`src/rtl/cpu_pkg.sv`:
```
`default_nettype none
// ============================================================================
// Module  : cpu_pkg
// Purpose : Shared CPU datapath types: register address, data word and the
//           {hb, lb} byte-lane enable used by the register-write interface.
// Revision: 1.0 - initial release
// ============================================================================
package cpu_pkg;

    localparam int NUM_REGS = 16;
    localparam int ADDR_W   = 4;
    localparam int DATA_W   = 16;

    typedef logic [ADDR_W-1:0] reg_addr_t;
    typedef logic [DATA_W-1:0] word_t;

    // Bit 1 = high byte [15:8], bit 0 = low byte [7:0]
    typedef logic [1:0] lane_en_t;

    localparam lane_en_t LANE_NONE = 2'b00;
    localparam lane_en_t LANE_LO   = 2'b01;
    localparam lane_en_t LANE_HI   = 2'b10;
    localparam lane_en_t LANE_BOTH = 2'b11;

endpackage : cpu_pkg
`default_nettype wire

```
`src/rtl/rf_lane_merge.sv`:
```
`default_nettype none
// ============================================================================
// Module  : rf_lane_merge
// Purpose : Byte-lane merge: strobed lanes take the new word, the rest keep
//           the old word. Used by both the array write and the read bypass.
// Revision: 1.0 - initial release
// ============================================================================
module rf_lane_merge
    import cpu_pkg::*;
(
    input  word_t    i_old_word,
    input  word_t    i_new_word,
    input  lane_en_t i_lane_en,
    output word_t    o_merged
);

    assign o_merged[15:8] = i_lane_en[1] ? i_new_word[15:8] : i_old_word[15:8];
    assign o_merged[7:0]  = i_lane_en[0] ? i_new_word[7:0]  : i_old_word[7:0];

endmodule : rf_lane_merge
`default_nettype wire

```
`src/rtl/reg_file.sv`:
```
`default_nettype none
// ============================================================================
// Module  : reg_file
// Purpose : 16 x 16-bit architectural register file with byte-lane writes,
//           two registered read ports and a combinational debug port.
//           Define REGFILE_BYPASS_EN to forward same-edge writes to reads.
// Revision: 1.0 - initial release
// ============================================================================
module reg_file
    import cpu_pkg::*;
#(
    parameter int NUM_REGS = cpu_pkg::NUM_REGS,
    parameter int DATA_W   = 16,    // byte lanes are fixed at [15:8]/[7:0]
    parameter bit ZERO_R0  = 1'b0
) (
    input  logic              clk,
    input  logic              rst,
    input  reg_addr_t         regDest,
    input  logic [DATA_W-1:0] dataIn,
    input  logic              we,
    input  logic              hb,
    input  logic              lb,
    input  logic              rdEn,
    input  reg_addr_t         rdAddrA,
    input  reg_addr_t         rdAddrB,
    output logic [DATA_W-1:0] rdDataA,
    output logic [DATA_W-1:0] rdDataB,
    input  reg_addr_t         dbgAddr,
    output logic [DATA_W-1:0] dbgData
);

    localparam int c_NUM_PORTS = 2;

    word_t     r_regs    [NUM_REGS];
    word_t     r_rd_word [c_NUM_PORTS];
    reg_addr_t w_rd_addr [c_NUM_PORTS];

    logic      w_drop;
    lane_en_t  w_wr_lanes;
    word_t     w_wr_word;

    // A write to r0 is squashed to no lanes so the bypass never sees it either
    assign w_drop     = ZERO_R0 && (regDest == '0);
    assign w_wr_lanes = (we && !w_drop) ? {hb, lb} : LANE_NONE;

    rf_lane_merge u_wr_merge (
        .i_old_word (r_regs[regDest]),
        .i_new_word (dataIn),
        .i_lane_en  (w_wr_lanes),
        .o_merged   (w_wr_word)
    );

    always_ff @(posedge clk) begin
        if (rst) begin
            for (int i = 0; i < NUM_REGS; i++) begin
                r_regs[i] <= '0;
            end
        end else if (w_wr_lanes != LANE_NONE) begin
            r_regs[regDest] <= w_wr_word;
        end
    end

    assign w_rd_addr[0] = rdAddrA;
    assign w_rd_addr[1] = rdAddrB;

    for (genvar p = 0; p < c_NUM_PORTS; p++) begin : g_rd_port
        word_t w_arr_word;
        word_t w_next_word;

        assign w_arr_word = (ZERO_R0 && (w_rd_addr[p] == '0)) ? '0 : r_regs[w_rd_addr[p]];

`ifdef REGFILE_BYPASS_EN
        // w_wr_word is the merged value that regDest is about to commit
        logic w_bypass;
        assign w_bypass    = (w_wr_lanes != LANE_NONE) && (w_rd_addr[p] == regDest);
        assign w_next_word = w_bypass ? w_wr_word : w_arr_word;
`else
        assign w_next_word = w_arr_word;
`endif

        always_ff @(posedge clk) begin
            if (rst) begin
                r_rd_word[p] <= '0;
            end else if (rdEn) begin
                r_rd_word[p] <= w_next_word;
            end
        end
    end

    assign rdDataA = r_rd_word[0];
    assign rdDataB = r_rd_word[1];
    assign dbgData = (ZERO_R0 && (dbgAddr == '0)) ? '0 : r_regs[dbgAddr];

endmodule : reg_file
`default_nettype wire
```
`config.mk`:
```
export PLATFORM = asap7
export DESIGN_NAME = reg_file
export DESIGN_NICKNAME = d
export VERILOG_FILES = /design/src/rtl/cpu_pkg.sv /design/src/rtl/rf_lane_merge.sv /design/src/rtl/reg_file.sv
export SDC_FILE = /design/constraint.sdc
export NUM_CORES = 1
export LEC_CHECK = 0
export BUFFER_PORTS_ARGS = -buffer_cell BUFx2_ASAP7_75t_R
export CORE_UTILIZATION = 60
export CORNER = TC
export DETAILED_ROUTE_END_ITERATION = 8
export HOLD_SLACK_MARGIN = 12.0
export PLACE_DENSITY = 0.88
export SLEW_MARGIN = 10
export SYNTH_ARGS = -nofsm -noshare
export SYNTH_HDL_FRONTEND = slang
export SYNTH_SLANG_ARGS = --single-unit
```
`constraint.sdc`:
```
# times in ps, capacitances in fF
create_clock -name clk -period 580 [get_ports clk]
set_input_delay 116 -clock clk [delete_from_list [all_inputs] [get_ports clk]]
set_output_delay 116 -clock clk [all_outputs]
set_load 2 [all_outputs]
```
[Word-level counts from Yosys, hierarchy flattened]
Memory sizes are Yosys's and may differ from the RTL's.
Cells that the tools add are included.
Word-level totals
  register bits: 0
  memory bits (writable): 288
  bits of input ports: 38
  output and inout port bits: 48
  word-level logic and storage cells: 26
  memories kept: 2
Operators by class
  eq/ne operators: 2
  muxes and demuxes: 16
  bitwise logic cells: 2
  reduce and logical (&&, ||, !) cells: 4
Memories
  r_regs: depth 16, bits a word 16, read ports 3, clocked after Yosys merged registers in 0, wr ports 16, line reg_file.sv:34  | word_t r_regs [NUM_REGS];
  r_rd_word: depth 2, bits a word 16, read ports 2, clocked after Yosys merged registers in 0, wr ports 2, line reg_file.sv:35  | word_t r_rd_word [c_NUM_PORTS];
Operators by type and width (count)
  $mux W16: 3
  $mux W8: 2
  $reduce_or A16 Y1: 1
  $mux W1: 8
  $mux W2: 2
  $mux W4: 1
  $reduce_and A2 Y1: 2
  $ne A1 B1 Y1 const B: 2
  $or A1 B1 Y1: 2
  $reduce_bool A2 Y1: 1

[Logic depth before layout (Yosys ltp)]
Gate-level depths: netlist of the first run.
  word-level depth: 8
  depth in mapped cells: 8
  gate-level depth less buffers: 5

[Hierarchy]
From an unflattened synthesis of the first run, not the netlist that was laid out.
Unflattened totals
  cell total of the unflattened synthesis: 2915
  area, all modules: 328.589 um^2
Modules (own cells, without submodules)
  reg_file: times used 1, cells each 2881, area an instance 325.440 um^2, seq. area each 83.981 um^2
  rf_lane_merge: times used 1, cells each 34, area an instance 3.149 um^2, seq. area each 0.000 um^2

[Least setup slack after synthesis of the first run]
OpenSTA, ideal clock, no wires.
  path kind: input to output
  from: in dbgAddr[0]
  to: out dbgData[10]
  arrival time: 305.4 ps
  data required time: 464.0 ps
  setup slack: 158.6 ps
  stages on the path: 8
  path buffers: 3
  cells stage by stage: BUFx3 > BUFx3 > BUFx3 > NAND2x1 > OA211x2 > OR3x1 > AND3x1 > OR2x2
Between the ends
  cells in the longest elaborated chain, start to end: 1
RTL lines
  start, declared: line reg_file.sv:28  | input reg_addr_t dbgAddr,
  $mem_v2 Z16 W16
  end, declared: line reg_file.sv:29  | output logic [DATA_W-1:0] dbgData
No other way between the ends.

[Worst setup path in the final report of the first run]
  from: in dbgAddr[0]
  to: out dbgData[2]
Same word-level chain as after synthesis.

==> results of run 1 <==
## synthesized netlist by cell type (27+ instances only)
cell,number,share of area [%]
BUFx3,53,1.6
OA211x2,330,14
INVx1,246,3.8
OAI21x1,30,1.2
DFFHQNx1,288,29
NOR3x1,128,7.2
OR3x1,148,4.5
AO32x1,34,1.4
OR4x1,27,0.97
AND3x1,36,1.1
BUFx2,138,3.5
NAND2x1,388,12
AO21x1,250,7.7
AO221x1,27,1.4
OA21x2,145,5.2
## power by group
group          switching [W]  internal (W)
Sequential        0.00000674      0.000602
Combinational       0.000134     0.0000919
Clock               0.000209      0.000215
## cells by family after synthesis
| kind of cell | after synthesis |
|---|---|
| flip-flops | 288 |
| AO/OA/AOI/OAI | 822 |
| buffers and inverters | 473 |
| AND/OR/NAND/NOR | 796 |
## stage by stage
stage,power [W],std cells,cell area (um2)
final,0.00126,2452,286
after global routing,0.00128,2452,286
after CTS,0.00125,2451,286
after detailed placement,0.000848,2423,280
after global placement,0.000845,2423,280
after floorplan,0.000817,2379,285
## worst register-to-register path, stage by stage, from the launching register on
cell	delay (ps)
DFFHQNx1	75
NAND2x1	14
OA211x2	41
OR3x1	33
AO33x2	43
AO21x1	24
## cell usage in the layout (no fill, tap or decap), types with 27 or more instances in the layout
| cell type | n |
|---|---|
| AND3x1 | 36 |
| AO21x1 | 250 |
| AO221x1 | 27 |
| AO32x1 | 34 |
| BUFx2 | 87 |
| DFFHQNx1 | 288 |
| INVx1 | 246 |
| NAND2x1 | 388 |
| NOR3x1 | 128 |
| OA211x2 | 330 |
| OA21x2 | 145 |
| OAI21x1 | 30 |
| OR3x1 | 148 |
| OR4x1 | 27 |
## cell type report
type	instances	area, um2
clock buffer	27	6.09
clock inverter	1	0.0729
fill	2266	183
inverter	248	10.9
multi-input combinational	1618	170
sequential	288	84.0
tap	160	4.67
timing repair buffer	110	9.90
## per-layer routing
metal / global-route usage [%] / vias up / wire length [um]
M2: 35.8 / 12000 / 2260
M6: 0.556 / 2 / 18
M7: 0.0496 / - / 0
M1: - / 8178 / -
M4: 4.43 / 218 / 1420
M5: 2.66 / 9 / 225
M3: 29.9 / 2482 / 3410
## final timing paths
check	to
max	dbgData[2]
min	r_rd_word[1][8]
max reg2reg	r_rd_word[1][8]
min reg2reg	r_rd_word[1][8]
## sequential cells by signal, indices dropped and copies added, names as in the netlist
name,cells
r_rd_word,32
r_regs,256
==> results.md, run 1 <==
- Post_cts resized: 0
- Final core occ: 61.0%
- Min-delay worst type: reg -> reg
- Netlist cell types: 31
- Xor and xnor fraction of the mapped netlist area: 0%
- Mapped Area: 285 um2
- Vias in the first global route: 19700
- Core Rows: 80
- Routed wire length: 7340 um
- Critical-path top delay cell: BUFx6f
- Area growth syn-to-layout: 0.481%
- H-tree depth: 1
- Core ar.: 469 um2
- Setup TNS: 0 ps
- Clk sinks: 288
- Root Buffer: BUFx8
- MaxCap Viol Count: 0
- Synthesized area per cell: 0.120 um2
- Clock slew at reported path FFs: 16 ps
- Routed wire length per instance: 3.00 um
- Io pins: 86
- Critical Path Start Type: input port
- Post-synthesis compound-gate area fraction: 30.7%
- Syn Inst Count: 2379
- Arrival time at the worst endpoint: 396 ps
- DIE AREA: 566 um2
- DRT Pass-1 Iters: 4
- Worst path depth: 8
- Clk buf depth: 3
- Slew Viols, Final: 0
- Most numerous cell on the critical path: BUFx6f
- CP Data Required Time: 464 ps
- Iter 0 DRT Violations: 772
- GR Util All Layers: 15.0%
- Crit Path Category: in -> out
- Initial Util: 60.7%
- Status: completed
- Post-synthesis simple-gate area fraction: 29.2%
- Final worst-path cycle share: 88.2%
- Worst slew pin tran: 279 ps
- Final Hold Fails: 0
- Worst skew pair latency: 87 ps
- Synthesized Nets: 2417
- Main combinational cell family by area after synthesis: compound AO/OA/AOI/OAI gates
- Routability cong.: 0.613
- Cells along the critical path: BUFx6f -> BUFx6f -> NAND2x1 -> OA211x2 -> OR3x1 -> AND3x1 -> OR2x2 -> BUFx2
- Shortest period the worst path allows: 512 ps
- Lkg Pwr: 265 nW
- Max_slew headroom: 12.9%
- Diodes inserted: 0
- Die Wd: 23.8 um
- Die height: 23.8 um
- Setup bufs post-CTS: 0
- Vias/cell: 9.34
- Hold_buf cts: 0
- Global-route wire length before repair: 10900 um
- WP buf/inv: 3
- YS warnings: 1
- DRT antenna net count: 0
- Fin nets: 2321
- Skew final: 7.70 ps
- Crit. End Element: primary output
- Synth Flop Type: DFFHQNx1
- Adder-cell share of the synthesized area: 0%
- Slowest stage delay, CP: 54 ps
- CTS Buf Count: 17
- DR DRC count: 0
- Hold Slack: 66.2 ps
- Largest net degree at the start of global routing: 126
- Worst r2r src: r_regs[13][8]
- Post-synth ARST share: 0%
- VDD IR max: 3.25 mV
- WHS Path Cells: 2
- CP startpoint: dbgAddr[0]
- Crit path max fanout: 49
- RSZ-0062 raised after global routing: false
- Share of cells above drive strength 1: 29.8%
- Seq/Total Area, Yosys: 29.5%
- Total gr overflow: 0
- Worst hold start: r_rd_word[1][8]
- Worst R2R Path Depth: 5
- Final-report setup violation count: 0
- Post-synthesis register bit count: 288
- Pre-CTS setup slack: 90.7 ps
- Fmax: 1.95 GHz
- Delay-heaviest family, CP: buffers and inverters
- Detailed placement HPWL: 4730 um
- PortBufs: 85
- DR vias: 22900
- R2r setup slk: 342 ps
- Power density over cell area: 4400 nW/um2
- Setup ws final: 68.5 ps
- CTS tree: done
(Power assumes the default switching activity.)
==> inputs of run 2 (changes only) <==
Settings changed: CORE_UTILIZATION 60 to 24, CTS_BUF_LIST from default to BUFx16f_ASAP7_75t_R, PLACE_DENSITY 0.88 to 0.48.
==> results.md, run 2 (synthesized netlist as in run 1, its figures left out) <==
- Status: completed
- Critical Path Start Type: input port
- DIE AREA: 1330 um2 (+130%)
- Core Rows: 127 (+59%)
- DRT antenna net count: 0 (unchanged)
- Die height: 36.4 um (+53%)
- Setup bufs post-CTS: 0 (unchanged)
- Die Wd: 36.4 um (+53%)
- Diodes inserted: 0 (unchanged)
- Slew Viols, Final: 0 (unchanged)
- Crit. End Element: primary output
- Max_slew headroom: 28.1% (+15 points)
- Io pins: 86 (unchanged)
- Lkg Pwr: 267 nW (+0.71%)
- Vias/cell: 8.51 (-8.9%)
- Routed wire length: 9180 um (+25%)
- Largest net degree at the start of global routing: 68 (-46%)
- Worst slew pin tran: 230 ps (-48.9 ps)
- Core ar.: 1180 um2 (+150%)
- Iter 0 DRT Violations: 597 (-23%)
- Area growth syn-to-layout: 2.55%
- Hold Slack: 66.1 ps (-0.0564 ps)
- PortBufs: 85 (unchanged)
- Final worst-path cycle share: 91.6% (+3.4 points)
- GR Util All Layers: 7.95% (-7.0 points)
- Crit Path Category: in -> out
- Clk sinks: 288 (unchanged)
- Arrival time at the worst endpoint: 416 ps (+20 ps)
- Final-report setup violation count: 0 (unchanged)
- RSZ-0062 raised after global routing: false
- Commonest non-fill, non-tap cells in the layout: NAND2x1, OA211x2, DFFHQNx1
- Initial Util: 24.1% (-37 points)
- Share of cells above drive strength 1: 30.0% (+0.21 points)
- CP Data Required Time: 464 ps (about the same)
- Post_cts resized: 0 (unchanged)
- Shortest period the worst path allows: 532 ps (+20.0 ps)
- CTS tree: done
- Most flops, register: r_regs
- Fin nets: 2331 (+0.43%)
- Setup TNS: 0 ps (unchanged)
- Vias in the first global route: 18100 (-8.4%)
- Power density over cell area: 4480 nW/um2 (+1.8%)
- Worst skew pair latency: 76 ps (-11 ps)
- Fmax: 1.88 GHz (-3.8%)
- Final Hold Fails: 0 (unchanged)
- VDD IR max: 2.41 mV (-26%)
- Clock slew at reported path FFs: 20 ps (+4 ps)
- Detailed placement HPWL: 5930 um (+25%)
- Global-route wire length before repair: 12600 um (+16%)
- Min-delay worst type: reg -> reg
- Hold_buf cts: 0 (unchanged)
- DR DRC count: 0 (unchanged)
- Routability cong.: 0.558 (-8.9%)
- Max reg flops: 256 (unchanged)
- Crit path max fanout: 44 (-10%)
- Most common cell after layout, fill and taps aside: NAND2x1
- Total gr overflow: 0 (unchanged)
- Skew final: 7.07 ps (-0.636 ps)
- MaxCap Viol Count: 0 (unchanged)
- CTS Buf Count: 18 (+1)
- Root Buffer: BUFx16f
- DRT Pass-1 Iters: 4 (unchanged)
- Routed wire length per instance: 3.50 um (+17%)
- Clk buf depth: 3 (unchanged)
- DR vias: 22300 (-2.6%)
- Biggest regs: r_regs (256), r_rd_word (32)
- H-tree depth: 1 (unchanged)
==> run 2: cell count changes in the layout (fill, tap and decap cells not counted) <==
| cell | previous run | this run |
|---|---|---|
| BUFx2 | 87 | 81 |
| BUFx10 | 5 | 1 |
| INVx3 | 1 | 2 |
| BUFx3 | 13 | 21 |
| INVx1 | 246 | 249 |
| INVx2 | 1 | 6 |
| BUFx4f | 2 | 0 |
| BUFx8 | 5 | 3 |
| BUFx16f | 14 | 20 |
| BUFx6f | 10 | 13 |
| BUFx24 | 1 | 0 |
==> run 2: worst max-delay path, stage by stage <==
cell	delay [ps]
BUFx8	26
BUFx3	63
NAND2x1	13
OA211x2	38
OR3x1	30
AND3x1	17
OR2x2	29
BUFx2	26
==> run 2: layout make-up <==
| class | count | area (um2) |
|---|---|---|
| clock buffer | 20 | 6.42 |
| clock inverter | 10 | 0.554 |
| fill | 5260 | 887 |
| inverter | 248 | 10.9 |
| multi-input combinational | 1618 | 170 |
| sequential | 288 | 84.0 |
| tap | 318 | 9.27 |
| timing repair buffer | 119 | 10.4 |
==> run 2: power breakdown <==
group / switching, W / total [W] / internal, W
sequential: 0.00000659 / 0.000609 / 0.000602
clock: 0.000226 / 0.000467 / 0.000242
combinational: 0.000139 / 0.000232 / 0.0000925
==> run 2: final timing paths <==
kind / from / to / slack (ps) / depth (start not counted)
worst min register to register: r_rd_word[1][8] / r_rd_word[1][8] / 66 / 2
worst min-delay path: r_rd_word[1][8] / r_rd_word[1][8] / 66 / 2
worst max register to register: r_regs[13][9] / r_rd_word[1][9] / 339 / 5
worst max-delay path: dbgAddr[0] / dbgData[4] / 48 / 8
==> run 2: routing by layer <==
metal / share of wire, % / routed length [um] / GRT usage [%] / up-vias
M7: 0 / 0 / 0 / -
M6: 0 / 0 / 0 / 0
M5: 2.0 / 184 / 1.11 / 0
M4: 8.7 / 796 / 2.32 / 106
M3: 47 / 4350 / 15.9 / 1110
M2: 42 / 3850 / 19.3 / 12900
M1: - / - / - / 8199
==> run 2: through the flow <==
step	utilization, %	setup slack, ps	std cells	instance area [um2]	total power [W]
finish	24.8	48.5	2621	292	0.00131
CTS	24.8	73.7	2621	292	0.00131
global route	24.8	42.0	2621	292	0.00134
detailed placement	24.2	74.3	2591	285	0.000860
global placement	24.2	75.4	2591	285	0.000861
floorplan	-	159	2379	285	0.000817
